### src/rtl/step_ctrl_pkg.sv
// Shared types and constants for the step/run enable controller.
package step_ctrl_pkg;

    // Controller state: single-step on button presses, or free-running on the prescaler.
    typedef enum logic {
        S_STEP = 1'b0,
        S_RUN  = 1'b1
    } state_t;

    // Flops in each raw-input synchronizer chain.
    localparam int SYNC_DEPTH = 2;

endpackage

### src/rtl/step_ctrl_debounce.sv
// Synchronizer plus debouncer for one raw board input; output is the accepted stable level.
module debounce
    import step_ctrl_pkg::*;
#(
    parameter int DB_CYCLES = 1_000_000
) (
    input  logic clock,
    input  logic reset,
    input  logic raw_i,
    output logic stable_o
);

    localparam int CW = $clog2(DB_CYCLES + 1);

    logic [SYNC_DEPTH-1:0] sync_q;
    logic                  synced;
    logic                  stable_q, stable_d;
    logic [CW-1:0]         cnt_q, cnt_d;

    assign synced   = sync_q[SYNC_DEPTH-1];
    assign stable_o = stable_q;

    // Bring the asynchronous input into the clock domain.
    always_ff @(posedge clock or posedge reset) begin
        if (reset) sync_q <= '0;
        else       sync_q <= {sync_q[SYNC_DEPTH-2:0], raw_i};
    end

    // Count consecutive disagreeing cycles; accept the new level once the count has reached DB_CYCLES.
    always_comb begin
        stable_d = stable_q;
        cnt_d    = cnt_q + 1'b1;
        if (synced == stable_q) begin
            cnt_d = '0;
        end else if (cnt_q == CW'(DB_CYCLES)) begin
            stable_d = synced;
            cnt_d    = '0;
        end
    end

    // Debounce state registers.
    always_ff @(posedge clock or posedge reset) begin
        if (reset) begin
            stable_q <= 1'b0;
            cnt_q    <= '0;
        end else begin
            stable_q <= stable_d;
            cnt_q    <= cnt_d;
        end
    end

endmodule

### src/rtl/step_ctrl.sv
// Produces the single-cycle enable strobe for the event counter: one pulse per clean
// button press in STEP mode, one pulse every DIV clocks in RUN mode.
module step_ctrl
    import step_ctrl_pkg::*;
#(
    parameter int DIV       = 100_000_000,
    parameter int DB_CYCLES = 1_000_000
) (
    input  logic clock,
    input  logic reset,
    input  logic btn_raw,
    input  logic run_sw,
    output logic enable,
    output logic run_active
);

    localparam int PW = $clog2(DIV);

    logic          btn_db, run_db;
    logic          btn_prev_q;
    logic          btn_rise;
    logic          tick;
    logic [PW-1:0] pre_q, pre_d;
    state_t        state_q;
    logic          enable_q, run_active_q;

    debounce #(.DB_CYCLES(DB_CYCLES)) u_btn_db (
        .clock    (clock),
        .reset    (reset),
        .raw_i    (btn_raw),
        .stable_o (btn_db)
    );

    debounce #(.DB_CYCLES(DB_CYCLES)) u_run_db (
        .clock    (clock),
        .reset    (reset),
        .raw_i    (run_sw),
        .stable_o (run_db)
    );

    assign btn_rise   = btn_db & ~btn_prev_q;
    assign tick       = (state_q == S_RUN) && (pre_q == PW'(DIV - 1));
    assign enable     = enable_q;
    assign run_active = run_active_q;

    // Previous debounced button level for press detection; release is ignored.
    always_ff @(posedge clock or posedge reset) begin
        if (reset) btn_prev_q <= 1'b0;
        else       btn_prev_q <= btn_db;
    end

    // Prescaler idles at zero outside RUN so every entry into RUN starts a full period.
    always_comb begin
        pre_d = pre_q + 1'b1;
        if (state_q != S_RUN || tick) pre_d = '0;
    end

    // Prescaler register.
    always_ff @(posedge clock or posedge reset) begin
        if (reset) pre_q <= '0;
        else       pre_q <= pre_d;
    end

    // Mode FSM with registered enable and run_active; the enable rule also gates on the
    // debounced switch so a press or tick coinciding with a mode change is dropped.
    always_ff @(posedge clock or posedge reset) begin
        if (reset) begin
            state_q      <= S_STEP;
            enable_q     <= 1'b0;
            run_active_q <= 1'b0;
        end else begin
            case (state_q)
                S_STEP: begin
                    enable_q <= btn_rise & ~run_db;
                    if (run_db) begin
                        state_q      <= S_RUN;
                        run_active_q <= 1'b1;
                    end
                end
                S_RUN: begin
                    enable_q <= tick & run_db;
                    if (!run_db) begin
                        state_q      <= S_STEP;
                        run_active_q <= 1'b0;
                    end
                end
                default: begin
                    state_q      <= S_STEP;
                    enable_q     <= 1'b0;
                    run_active_q <= 1'b0;
                end
            endcase
        end
    end

endmodule

### config.mk
export PLATFORM = asap7
export DESIGN_NAME = step_ctrl
export DESIGN_NICKNAME = d
export VERILOG_FILES = /design/src/rtl/step_ctrl_pkg.sv /design/src/rtl/step_ctrl_debounce.sv /design/src/rtl/step_ctrl.sv
export SDC_FILE = /design/constraint.sdc
export NUM_CORES = 1
export LEC_CHECK = 0
export BUFFER_PORTS_ARGS = -buffer_cell BUFx4_ASAP7_75t_R
export CELL_PAD_IN_SITES_DETAIL_PLACEMENT = 1
export CELL_PAD_IN_SITES_GLOBAL_PLACEMENT = 1
export CORE_ASPECT_RATIO = 0.5
export CORE_MARGIN = 3
export CORE_UTILIZATION = 47
export CORNER = WC
export CTS_CLUSTER_DIAMETER = 10
export DETAILED_ROUTE_END_ITERATION = 10
export PLACE_DENSITY = 0.81
export SYNTH_ARGS = -nofsm -noshare
export SYNTH_HDL_FRONTEND = slang
export SYNTH_SLANG_ARGS = --single-unit
### constraint.sdc
# times in ps, capacitances in fF
create_clock -name clock -period 510 [get_ports clock]
set_input_delay 102 -clock clock [delete_from_list [all_inputs] [get_ports clock]]
set_output_delay 102 -clock clock [all_outputs]
set_load 0.5 [all_outputs]
# Word-level counts from Yosys, hierarchy flattened
# Cells that the tools add are included.
[classes]
n_addsub = 3
n_eq_ne = 7
mux = 10
bitwise = 8
reduce_logical = 5
[op_table]
columns = ["cell", "count"]
rows = [
  ["two-way mux 20 bit", 4],
  ["adder 20 x 1 -> 20 bit, second input constant", 2],
  ["equality test 20 bit, second input constant", 2],
  ["adder 27 x 1 -> 27 bit, second input constant", 1],
  ["equality test 27 bit, second input constant", 1],
  ["two-way mux 27 bit", 1],
  ["AND reduction 2 bit", 3],
  ["NOT 1 bit", 5],
  ["case mux 1 bit (2 select lines)", 2],
  ["bitwise AND 1 bit", 3],
  ["two-way mux 1 bit", 3],
  ["equality test 1 bit", 2],
  ["inequality test 2 x 1 -> 1 bit, second input constant", 1],
  ["inequality test 2 bit, second input constant", 1],
  ["logical AND 1 bit", 1],
  ["logical OR 1 bit", 1],
]
[word_totals]
regBits = 77
inputBits = 4

# Longest topological paths before layout
# Gate-level depths: netlist (run 1).
[depth]
ltp_word = 4
ltp_mapped = 7

# Hierarchy
# Synthesis (run 1) repeated with hierarchy kept, for this count alone.
[hier_totals]
hier_cells = 381
hier_area_um2 = 59.661
[by_module_without_submodules]
columns = ["module", "instances", "cells_per_inst", "area_each_um2"]
rows = [
  ["step_ctrl", 1, 143, 22.482],
  ["debounce at u_btn_db", 1, 116, 18.721],
  ["debounce at u_run_db", 1, 122, 18.458],
]

# Least setup slack after synthesis (run 1)
# Ideal clock, no wire load.
[synth_timing]
path_type = "flip-flop to flip-flop"
startpoint = "register u_btn_db.cnt_q[1]"
endpoint = "register u_btn_db.cnt_q[17]"
setup_time_ps = 33.3
t_arrival_ps = 468.2
path_slack_ps = 8.5
path_stages_with_launch = 7
path_buffers = 1
period_less_slack_ps = 501.5
cell_sequence = "DFFASRHQNx1 -> OR5x1 -> OR4x1 -> BUFx3 -> OR4x1 -> XOR2x2 -> AND2x4"
[synth_between]
elab_chain_cells = 3
elab_cells_between_ends = 4
cone_classes = "add/sub (1); eq/ne (1); mux (2)"
[synth_rtl]
columns = ["item", "line", "text"]
rows = [
  ["start, declared", "step_ctrl_debounce.sv:18", "logic [CW-1:0] cnt_q, cnt_d;"],
  ["start signal, assigned", "step_ctrl_debounce.sv:48", "cnt_q <= cnt_d;"],
  ["adder 20 x 1 -> 20 bit or equality test 20 bit (tied branches)", "step_ctrl_debounce.sv:32, step_ctrl_debounce.sv:35", ""],
  ["two-way mux 20 bit *", "step_ctrl_debounce.sv:35", "end else if (cnt_q == CW'(DB_CYCLES)) begin"],
  ["two-way mux 20 bit *", "step_ctrl_debounce.sv:33", "if (synced == stable_q) begin"],
  ["via u_btn_db.cnt_d[17]", "step_ctrl_debounce.sv:18", ""],
]
# The timed path passes the listed nets; every way through them passes the cells marked *.
# A chain may end at the register's enable or synchronous reset.

# Final worst setup path (run 1)
[layout_timing]
startpoint = "register pre_q[0]"
endpoint = "register pre_q[22]"
[layout_between]
elab_chain_cells = 4
elab_cells_between_ends = 5
cone_classes = "add/sub (1); eq/ne (1); mux (1); reduce/logical (2)"
[layout_rtl]
columns = ["item", "line", "text"]
rows = [
  ["start, declared", "step_ctrl.sv:23", "logic [PW-1:0] pre_q, pre_d;"],
  ["start signal, assigned", "step_ctrl.sv:61", "else pre_q <= pre_d;"],
  ["branches (longest 3 deep; another with adder 27 x 1 -> 27 bit)", "--", ""],
  ["two-way mux 27 bit *", "step_ctrl.sv:55", "if (state_q != S_RUN || tick) pre_d = '0;"],
  ["via pre_d[22]", "step_ctrl.sv:23", ""],
]
# Mark *: on every way through the listed nets, which the timed path passes.

==> flow_summary.toml, run 1 <==
[synth]
avgSynthCellArea_sq_um = 0.158
ys_async_sr_fraction = 1.00
ys_warn_count = 1
synth_cell_types = 28
synth_seq_cells = 77
synth_common_cells = "DFFASRHQNx1 (77), AND3x1 (48), NAND2x1 (39)"
ys.flop_type = "DFFASRHQNx1"
yosysSeqAreaShare = 0.542
synth_top_area_share = 0.542
netlist_instances = 341
yosys-top-cells-area = "DFFASRHQNx1 (54%), AND3x1 (7.8%), NAND2x1 (6.3%)"
netlist_area_sq_um = 53.8
synth_area_leader_cell = "DFFASRHQNx1"
synth_most_common_cell = "DFFASRHQNx1"

[critical_path]
crit_slowest_cell = "DFFASRHQNx1"
path_buf_inv = 0
worst_path_largest_cell_delay_ps = 124
r2r_setup_slack_ps = 23
critPathArrivalTime_ps = 556
r2r_cells = 5
end_kind = "flop"
cp_max_fo = 14
r2r_end = "pre_q[22]$_DFF_PP0_"
rr_startpoint = "pre_q[0]$_DFF_PP0_"
critPathKind = "flop to flop"
worstPathRequired_ps = 579
path_common_cell = "OR4x1"
cp_top_family = "simple AND/OR/NAND/NOR gates"
crit_path_cell_trace = "OR4x1 > OR3x1 > OR4x1 > XOR2x2 > AND2x2"
startpoint_type = "flop"

[drt]
drt_iter0_markers = 68
wl_m2_um = 362
drc = 0
num_vias = 3426
first_pass_iters = 4
wl_m3_um = 516
wl_m4_um = 44
drt-vias-per-instance = 6.84
ant_nets = 0
finalWirelength_um = 939
avgRoutedWirePerCell_um = 1.87
top_layer = "M5"

[power_and_ir_drop]
seqPwrFrac = 0.435
leakagePower_nw = 592
power_density_nw_per_um2 = 3000
p_switching_w = 0.0000542
pwr-share-comb = 0.073
vdd_ir_drop_max_v = 0.000919
intPower_w = 0.000131
power.share.switching = 0.292
pwr-share-clk = 0.493

[clock_tree]
numCtsBuffers = 9
htreeDepth = 3
cts.hold.buffers_added = 0
max-clock-path-buffers = 2
cts_tree = "built"
path_clk_slew_ps = 35
insertion_delay_ps = 92
cts.sinks = 77
post_cts_resize_count = 0
cts_setup_buffers = 0
cts_root_buf = "BUFx4"

[timing]
max_freq_mhz = 2050
finalSetupTns_ps = 0
rsz0062_at_grt = "no"
post-route-period-util = 0.956
finalHoldViolCount = 0
finClkSkew_ps = 6.92
worst_slew_pin_slew_ps = 162
max_slew_margin = 0.494
min_period_ps = 487
setup_viol = 0
drv_slew = 0

[finish]
nets = 446
design_area_sq_um = 61.8
antenna_cells = 0
drive_gt1_frac = 0.208
final_util = 0.563
nFillCells = 739
areaGrowthSynthToFinish_pct = 14.8

[floorplan]
ioPinCount = 6
die-area_sq_um = 287
die_y_um = 13.6
coreArea_sq_um = 110
dieWidth_um = 21.1
start_util = 0.490
rows = 27

[flow_run]
drv_cap = 0

[min_path]
holdCritStartpoint = "btn_raw"
holdPathStages = 1
hold_path_class = "input pin to flop"
min_to = "u_btn_db.sync_q[0]$_DFF_PP0_"

[placed_design]
gp_congestion = 0.551
dp_hpwl_um = 673
place.port_buffers = 5
placed_area_sq_um = 60.0

[grt]
grt-ovfl-total = 0
track_usage = 0.0407
grt_max_degree = 41
grt_pass1_vias = 3360
grt_pass1_wl_um = 1580

[status]
outcome = "finished clean"
==> cell usage in the layout (no fill, tap or decap) <==
| cell | n |
|---|---|
| INVx1 | 24 |
| AND5x1 | 4 |
| OR5x1 | 5 |
| BUFx8 | 2 |
| DFFASRHQNx1 | 77 |
| AND2x4 | 1 |
| MAJx2 | 1 |
| OR4x1 | 19 |
| NAND2x1 | 39 |
| INVx3 | 1 |
| AND3x1 | 48 |
| OR3x1 | 30 |
| BUFx10 | 1 |
| OR2x2 | 13 |
| XOR2x2 | 13 |
| XNOR2x1 | 2 |
| BUFx2 | 21 |
| OAI21x1 | 12 |
| OA211x2 | 2 |
| BUFx4 | 14 |
| NOR3x1 | 2 |
| AND2x2 | 16 |
| NAND3x1 | 1 |
| OA31x2 | 1 |
| BUFx6f | 2 |
| AOI21x1 | 1 |
| OA21x2 | 3 |
| TIEHIx1 | 77 |
| AND4x1 | 8 |
| NOR2x1 | 5 |
| XNOR2x2 | 1 |
| AND3x2 | 1 |
==> per-stage QoR <==
step	total power, W	hold WS (ps)	setup WS, ps	instances
6_report	0.000185	19.4	22.7	501
5_1_grt	0.000193	10.4	12.1	501
4_1_cts	0.000187	16.3	25.3	501
3_5_place_dp	0.0000962	68.7	24.3	485
3_3_place_gp	0.0000959	68.1	34.7	485
2_1_floorplan	0.0000934	67.2	8.52	417
==> worst max path at each step <==
stage,startpoint,to,slack [ps],cells past startpoint
after floorplan,u_btn_db.cnt_q[1]$_DFF_PP0_,u_btn_db.cnt_q[17]$_DFF_PP0_,9,6
after global placement,pre_q[0]$_DFF_PP0_,pre_q[22]$_DFF_PP0_,35,5
after detailed placement,pre_q[0]$_DFF_PP0_,pre_q[22]$_DFF_PP0_,24,5
after CTS,pre_q[0]$_DFF_PP0_,pre_q[22]$_DFF_PP0_,25,5
after global routing,pre_q[0]$_DFF_PP0_,pre_q[22]$_DFF_PP0_,12,5
final,pre_q[0]$_DFF_PP0_,pre_q[22]$_DFF_PP0_,23,5
==> area by class of cell <==
cell class | count | area, sq um | area share
clock buffer | 16 | 1.76 | 0.0285
sequential | 77 | 29.2 | 0.472
inverter | 25 | 1.12 | 0.0182
tie | 77 | 3.37 | 0.0545
multi-input combinational | 228 | 22.7 | 0.368
timing repair buffer | 24 | 2.04 | 0.0330
tap | 54 | 1.57 | 0.0255
==> worst reg2reg max path: stages, from the launching register on <==
cell	delay [ps]
DFFASRHQNx1	124
OR4x1	78
OR3x1	99
OR4x1	82
XOR2x2	54
AND2x2	28
==> logic make-up after synthesis <==
group           share of synthesized area
simple gates                        0.330
flops                               0.542
buf+inv                            0.0344
compound gates                     0.0423
xor+xnor                           0.0482
fa+ha+maj                         0.00244
other cells                      0.000813
==> registers in the layout, summed over array words and instances, names as in the netlist <==
signal,count
pre_q,27
run_active,1
u_btn_db.sync_q,2
u_btn_db.stable_o,1
u_btn_db.cnt_q,20
u_run_db.sync_q,2
u_run_db.stable_o,1
u_run_db.cnt_q,20
enable,1
state_q,1
btn_prev_q,1
==> power by group through the flow <==
stage          Combinational (W)  Sequential [W]  Clock [W]
6_report               0.0000135       0.0000806  0.0000914
5_1_grt                0.0000144       0.0000806  0.0000977
4_1_cts                0.0000133       0.0000806  0.0000934
3_5_place_dp           0.0000133       0.0000830          0
3_3_place_gp           0.0000130       0.0000829          0
2_1_floorplan         0.00000968       0.0000837          0
==> metal layers <==
metal  track usage  up-vias
M3          0.0901      106
M7               0        -
M2          0.0814     2002
M1               -     1297
M6               0        0
M4          0.0140       21
M5          0.0108        0
(Power assumes the default switching activity.)
==> inputs of run 2 (changes only) <==
--- a/config.mk
+++ b/config.mk
@@ -5,16 +5,17 @@
 export SDC_FILE = /design/constraint.sdc
 export NUM_CORES = 1
 export LEC_CHECK = 0
+export ABC_AREA = 1
 export BUFFER_PORTS_ARGS = -buffer_cell BUFx4_ASAP7_75t_R
 export CELL_PAD_IN_SITES_DETAIL_PLACEMENT = 1
 export CELL_PAD_IN_SITES_GLOBAL_PLACEMENT = 1
 export CORE_ASPECT_RATIO = 0.5
 export CORE_MARGIN = 3
-export CORE_UTILIZATION = 47
+export CORE_UTILIZATION = 46
 export CORNER = WC
 export CTS_CLUSTER_DIAMETER = 10
 export DETAILED_ROUTE_END_ITERATION = 10
-export PLACE_DENSITY = 0.81
+export PLACE_DENSITY = 0.82
 export SYNTH_ARGS = -nofsm -noshare
 export SYNTH_HDL_FRONTEND = slang
 export SYNTH_SLANG_ARGS = --single-unit
==> run 2 against run 1 <==
Net effect:
- critical path depth rose by 2
- largest power group unchanged
- via count rose by 30%
- hold slack got worse by 3.9 ps
- sequential share of layout area fell by 10 points
- first-iteration DRC count rose by 51%
==> flow_summary.toml, run 2 <==
[finish]
nets = 638
drive_gt1_frac = 0.153
final_cell_mix = "NOR2x1 (103), NAND2x1 (91), DFFASRHQNx1 (77), TIEHIx1 (77), INVx1 (75)"
reg_top3 = "pre_q (27), u_btn_db.cnt_q (20), u_run_db.cnt_q (20)"
top_register = "pre_q"
areaGrowthSynthToFinish_pct = 10.2
largest_reg_flops = 27
antenna_cells = 0
final_common_cell = "NOR2x1"
design_area_sq_um = 79.4
final_util = 0.537

[drt]
num_vias = 4455
avgRoutedWirePerCell_um = 1.73
drc = 0
drt-vias-per-instance = 6.36
finalWirelength_um = 1210
ant_nets = 0
first_pass_iters = 3
drt_iter0_markers = 103

[floorplan]
start_util = 0.487
coreArea_sq_um = 148
ioPinCount = 6
die-area_sq_um = 352
dieWidth_um = 23.7
die_y_um = 14.8
rows = 31

[timing]
setup_viol = 0
drv_slew = 0
finalSetupTns_ps = 0
min_period_ps = 436
worst_slew_pin_slew_ps = 148
finalHoldViolCount = 0
max_freq_mhz = 2290
rsz0062_at_grt = "no"
finClkSkew_ps = 7.13
max_slew_margin = 0.538
post-route-period-util = 0.854

[synth]
synth_area_leader_cell = "DFFASRHQNx1"
synth_most_common_cell = "NOR2x1"
synth_cell_types = 27
yosysSeqAreaShare = 0.405
ys.flop_type = "DFFASRHQNx1"
ys_warn_count = 1
netlist_instances = 543
synth_common_cells = "NOR2x1 (103), NAND2x1 (91), DFFASRHQNx1 (77)"
netlist_area_sq_um = 72.0
synth_seq_cells = 77
ys_async_sr_fraction = 1.00
avgSynthCellArea_sq_um = 0.133
synth_top_area_share = 0.405
yosys-top-cells-area = "DFFASRHQNx1 (41%), NOR2x1 (13%), NAND2x1 (11%)"

[clock_tree]
numCtsBuffers = 9
cts.hold.buffers_added = 0
path_clk_slew_ps = 37
post_cts_resize_count = 0
insertion_delay_ps = 95
cts.sinks = 77
cts_root_buf = "BUFx4"
cts_tree = "built"
htreeDepth = 3
max-clock-path-buffers = 2
cts_setup_buffers = 0

[power_and_ir_drop]
pwr-share-comb = 0.070
leakagePower_nw = 707
seqPwrFrac = 0.424
power.share.switching = 0.322
vdd_ir_drop_max_v = 0.000762
power_density_nw_per_um2 = 2400
p_switching_w = 0.0000613
pwr-share-clk = 0.506
intPower_w = 0.000128

[placed_design]
gp_congestion = 0.523
place.port_buffers = 5
dp_hpwl_um = 953
placed_area_sq_um = 77.6

[critical_path]
crit_path_cell_trace = "NOR2x2 > NAND2x2 > NOR2x2 > NAND2x1 > OAI21x1 > BUFx3 > AOI21x1"
critPathKind = "flop to flop"
end_kind = "flop"
path_common_cell = "NOR2x2"
startpoint_type = "flop"
crit_slowest_cell = "DFFASRHQNx1"
path_buf_inv = 1
worstPathRequired_ps = 573
worst_path_largest_cell_delay_ps = 108
critPathArrivalTime_ps = 499
cp_max_fo = 10
cp_top_family = "simple AND/OR/NAND/NOR gates"

[status]
outcome = "finished clean"

[grt]
grt_pass1_vias = 4432
grt-ovfl-total = 0
grt_pass1_wl_um = 2090
grt_max_degree = 37
track_usage = 0.0438

[min_path]
hold_path_class = "input pin to flop"

[flow_run]
drv_cap = 0
-- run 2: changes by cell type in the layout (fill, tap and decap cells not counted), moves of 12 or more --
cell     previous run  this run
OR4x1              19         0
AND3x1             48        31
BUFx2              21         3
AND2x2             16        32
NAND3x1             1        17
OR2x2              13         1
OR3x1              30         4
INVx1              24        75
NOR2x1              5       103
NAND2x1            39        91
AOI21x1             1        28
-- run 2: worst paths after layout --
kind,from,endpoint,slack [ps],cells past startpoint
min in group asynchronous,reset,u_run_db.cnt_q[3]$_DFF_PP0_,46,2
hold reg to reg,u_run_db.sync_q[0]$_DFF_PP0_,u_run_db.sync_q[1]$_DFF_PP0_,67,1
setup reg to reg,pre_q[0]$_DFF_PP0_,pre_q[25]$_DFF_PP0_,74,7
hold / removal,run_sw,u_run_db.sync_q[0]$_DFF_PP0_,15,1
setup / recovery,pre_q[0]$_DFF_PP0_,pre_q[25]$_DFF_PP0_,74,7
max in group asynchronous,reset,pre_q[14]$_DFF_PP0_,333,3
-- run 2: cells by family after synthesis --
group / after synthesis / share of synthesized area
buffers and inverters: 86 / 0.0581
adders and majority gates: 1 / 0.00182
and+or+nand+nor: 308 / 0.415
other: 1 / 0.000607
DFF: 77 / 0.405
xor gates and xnor gates: 13 / 0.0289
AOI/OAI and AO/OA: 57 / 0.0901
-- run 2: layer usage --
| layer | wire length (um) | GRT usage | vias to the layer above |
|---|---|---|---|
| M1 | - | - | 1779 |
| M2 | 488 | 0.0952 | 2558 |
| M3 | 647 | 0.0942 | 101 |
| M4 | 59 | 0.0130 | 17 |
| M5 | 17 | 0.00806 | 0 |
| M6 | 0 | 0 | 0 |
| M7 | 0 | 0 | - |
-- run 2: power groups by stage --
| stage | registers (W) | clock network (W) | logic, W |
|---|---|---|---|
| 4_1_cts | 0.0000807 | 0.0000984 | 0.0000133 |
| 5_1_grt | 0.0000807 | 0.000103 | 0.0000145 |
| 2_1_floorplan | 0.0000830 | 0 | 0.0000111 |
| 3_3_place_gp | 0.0000831 | 0 | 0.0000132 |
| 3_5_place_dp | 0.0000832 | 0 | 0.0000133 |
| 6_report | 0.0000807 | 0.0000963 | 0.0000133 |
-- run 2: metrics by stage --
step	worst slack [ps]	power, W	hold slack (ps)	cells
floorplan	53.6	0.0000941	67.2	619
global placement	90.4	0.0000963	67.4	685
CTS	74.1	0.000192	11.7	701
global route	57.2	0.000198	7.50	701
detailed placement	76.6	0.0000965	68.1	685
finish	74.2	0.000190	15.5	701
-- run 2: area by class of cell --
type / count / area (sq um)
tap: 62 / 1.81
fill: 1051 / 68.4
multi-input combinational: 379 / 38.6
timing repair buffer: 10 / 0.962
sequential: 77 / 29.2
tie: 77 / 3.37
clock inverter: 4 / 0.335
clock buffer: 12 / 1.50
inverter: 80 / 3.63
==> inputs of run 3 (changes only) <==
--- a/config.mk
+++ b/config.mk
@@ -11,11 +11,11 @@
 export CELL_PAD_IN_SITES_GLOBAL_PLACEMENT = 1
 export CORE_ASPECT_RATIO = 0.5
 export CORE_MARGIN = 3
-export CORE_UTILIZATION = 46
+export CORE_UTILIZATION = 51
 export CORNER = WC
 export CTS_CLUSTER_DIAMETER = 10
 export DETAILED_ROUTE_END_ITERATION = 10
-export PLACE_DENSITY = 0.82
+export PLACE_DENSITY = 0.86
 export SYNTH_ARGS = -nofsm -noshare
 export SYNTH_HDL_FRONTEND = slang
 export SYNTH_SLANG_ARGS = --single-unit
==> constraint.sdc (replaced) <==
# times in ps, capacitances in fF
create_clock -name clock -period 428 [get_ports clock]
set_input_delay 85.6 -clock clock [delete_from_list [all_inputs] [get_ports clock]]
set_output_delay 85.6 -clock clock [all_outputs]
set_load 0.5 [all_outputs]
==> run 3 against run 2 <==
Net effect:
- cell count increased by 2.3%
- die area decreased by 6.6%
- via count down 0.18%
- largest cell class unchanged
- power up 17%
- sequential power up 19%
==> flow_summary.toml, run 3 (synthesis gave the netlist of run 2 again) <==
[critical_path]
r2r_end = "pre_q[13]$_DFF_PP0_"
path_buf_inv = 1
crit_slowest_cell = "DFFASRHQNx1"
crit_path_cell_trace = "NOR2x1 > NAND2x2 > NOR2x2 > NAND2x1 > OAI21x1 > BUFx3 > AOI21x1"
worst_path_largest_cell_delay_ps = 110
cp_top_family = "simple AND/OR/NAND/NOR gates"
critPathArrivalTime_ps = 466
cp_max_fo = 11
startpoint_type = "flop"
r2r_setup_slack_ps = 22
critPathKind = "flop to flop"
worstPathRequired_ps = 488
rr_startpoint = "pre_q[2]$_DFF_PP0_"
path_depth = 7
r2r_cells = 7
end_kind = "flop"

[clock_tree]
insertion_delay_ps = 93
cts_root_buf = "BUFx4"
numCtsBuffers = 9
cts_tree = "built"
htreeDepth = 3
cts.sinks = 77
path_clk_slew_ps = 35
max-clock-path-buffers = 2
post_cts_resize_count = 0

[finish]
antenna_cells = 0
nFillCells = 1033
nets = 656
final_common_cell = "NOR2x1"
reg_top3 = "pre_q (27), u_btn_db.cnt_q (20), u_run_db.cnt_q (20)"
final_cell_mix = "NOR2x1 (103), NAND2x1 (91), DFFASRHQNx1 (77), TIEHIx1 (77), INVx1 (75)"
largest_reg_flops = 27
areaGrowthSynthToFinish_pct = 11.9
top_register = "pre_q"
design_area_sq_um = 80.6
drive_gt1_frac = 0.177

[min_path]
holdPathStages = 2
min_to = "u_run_db.sync_q[0]$_DFF_PP0_"
holdCritStartpoint = "run_sw"
hold_path_class = "input pin to flop"

[timing]
post-route-period-util = 0.949
finalSetupTns_ps = 0
rsz0062_at_grt = "no"
finalHoldViolCount = 0
setup_viol = 0
whs_ps = 27.3
worst_slew_pin_slew_ps = 174
min_period_ps = 406
max_freq_mhz = 2460
max_slew_margin = 0.455
finClkSkew_ps = 6.87
drv_slew = 0

[grt]
track_usage = 0.0472
grt-ovfl-total = 0
grt_pass1_wl_um = 2080
grt_max_degree = 38
grt_pass1_vias = 4461

[drt]
drt-vias-per-instance = 6.20
finalWirelength_um = 1250
first_pass_iters = 6
drc = 0
drt_iter0_markers = 95
ant_nets = 0
avgRoutedWirePerCell_um = 1.74
num_vias = 4447

[power_and_ir_drop]
vdd_ir_drop_max_v = 0.000977
power_density_nw_per_um2 = 2750
leakagePower_nw = 737

[placed_design]
place.port_buffers = 5
gp_congestion = 0.538
dp_hpwl_um = 985
placed_area_sq_um = 78.5

[floorplan]
ioPinCount = 6
coreArea_sq_um = 136
die-area_sq_um = 329
die_y_um = 14.4
rows = 30
dieWidth_um = 22.8
start_util = 0.531

[status]
outcome = "finished clean"

[flow_run]
drv_cap = 0
==> run 3: cell count changes in the layout (fill, tap and decap cells not counted), sizes merged <==
cell,before,now
BUF,22,41
INV,84,83
==> run 3: timing repair <==
action / 4_1_cts / 5_1_grt
setup buffers: 0 / 4
endpoints found under the hold margin: 2 / 0
hold buffers: 2 / 0
setup endpoints to repair: 0 / 9
==> run 3: per-layer routing <==
layer / global-route usage / vias up / wire (um)
M1: - / 1815 / -
M6: 0 / 0 / 0
M4: 0.0128 / 17 / 53
M3: 0.106 / 89 / 685
M2: 0.0975 / 2526 / 492
M7: 0 / - / 0
M5: 0.00958 / 0 / 20
==> run 3: cell type report <==
type | instances | area [sq um] | share of cell area
multi-input combinational | 379 | 38.6 | 0.479
tap | 60 | 1.75 | 0.0217
clock buffer | 13 | 1.52 | 0.0188
inverter | 80 | 3.63 | 0.0450
sequential | 77 | 29.2 | 0.362
timing repair buffer | 28 | 2.35 | 0.0291
tie | 77 | 3.37 | 0.0418
clock inverter | 3 | 0.219 | 0.00271
==> run 3: stage by stage <==
step / std cells / setup WS (ps) / total power (W) / utilization
floorplan: 619 / 57.2 / 0.000112 / -
global placement: 695 / 28.3 / 0.000115 / 0.579
detailed placement: 695 / 19.1 / 0.000115 / 0.579
CTS: 713 / 14.3 / 0.000224 / 0.592
global route: 717 / 2.63 / 0.000230 / 0.595
finish: 717 / 21.8 / 0.000222 / 0.595
==> run 3: worst max path at each step <==
stage / start / to / slack, ps
after floorplan: pre_q[0]$_DFF_PP0_ / pre_q[19]$_DFF_PP0_ / 57
after global placement: pre_q[0]$_DFF_PP0_ / pre_q[26]$_DFF_PP0_ / 28
after detailed placement: pre_q[0]$_DFF_PP0_ / pre_q[13]$_DFF_PP0_ / 19
after CTS: pre_q[0]$_DFF_PP0_ / pre_q[26]$_DFF_PP0_ / 14
after global routing: pre_q[2]$_DFF_PP0_ / pre_q[26]$_DFF_PP0_ / 3
final: pre_q[2]$_DFF_PP0_ / pre_q[13]$_DFF_PP0_ / 22
==> run 3: where the power goes <==
part / internal [W] / switching (W) / total, W
combinational: 0.00000422 / 0.0000119 / 0.0000167
sequential: 0.0000946 / 0.00000115 / 0.0000959
clock: 0.0000520 / 0.0000572 / 0.000109
total: 0.000151 / 0.0000702 / 0.000222
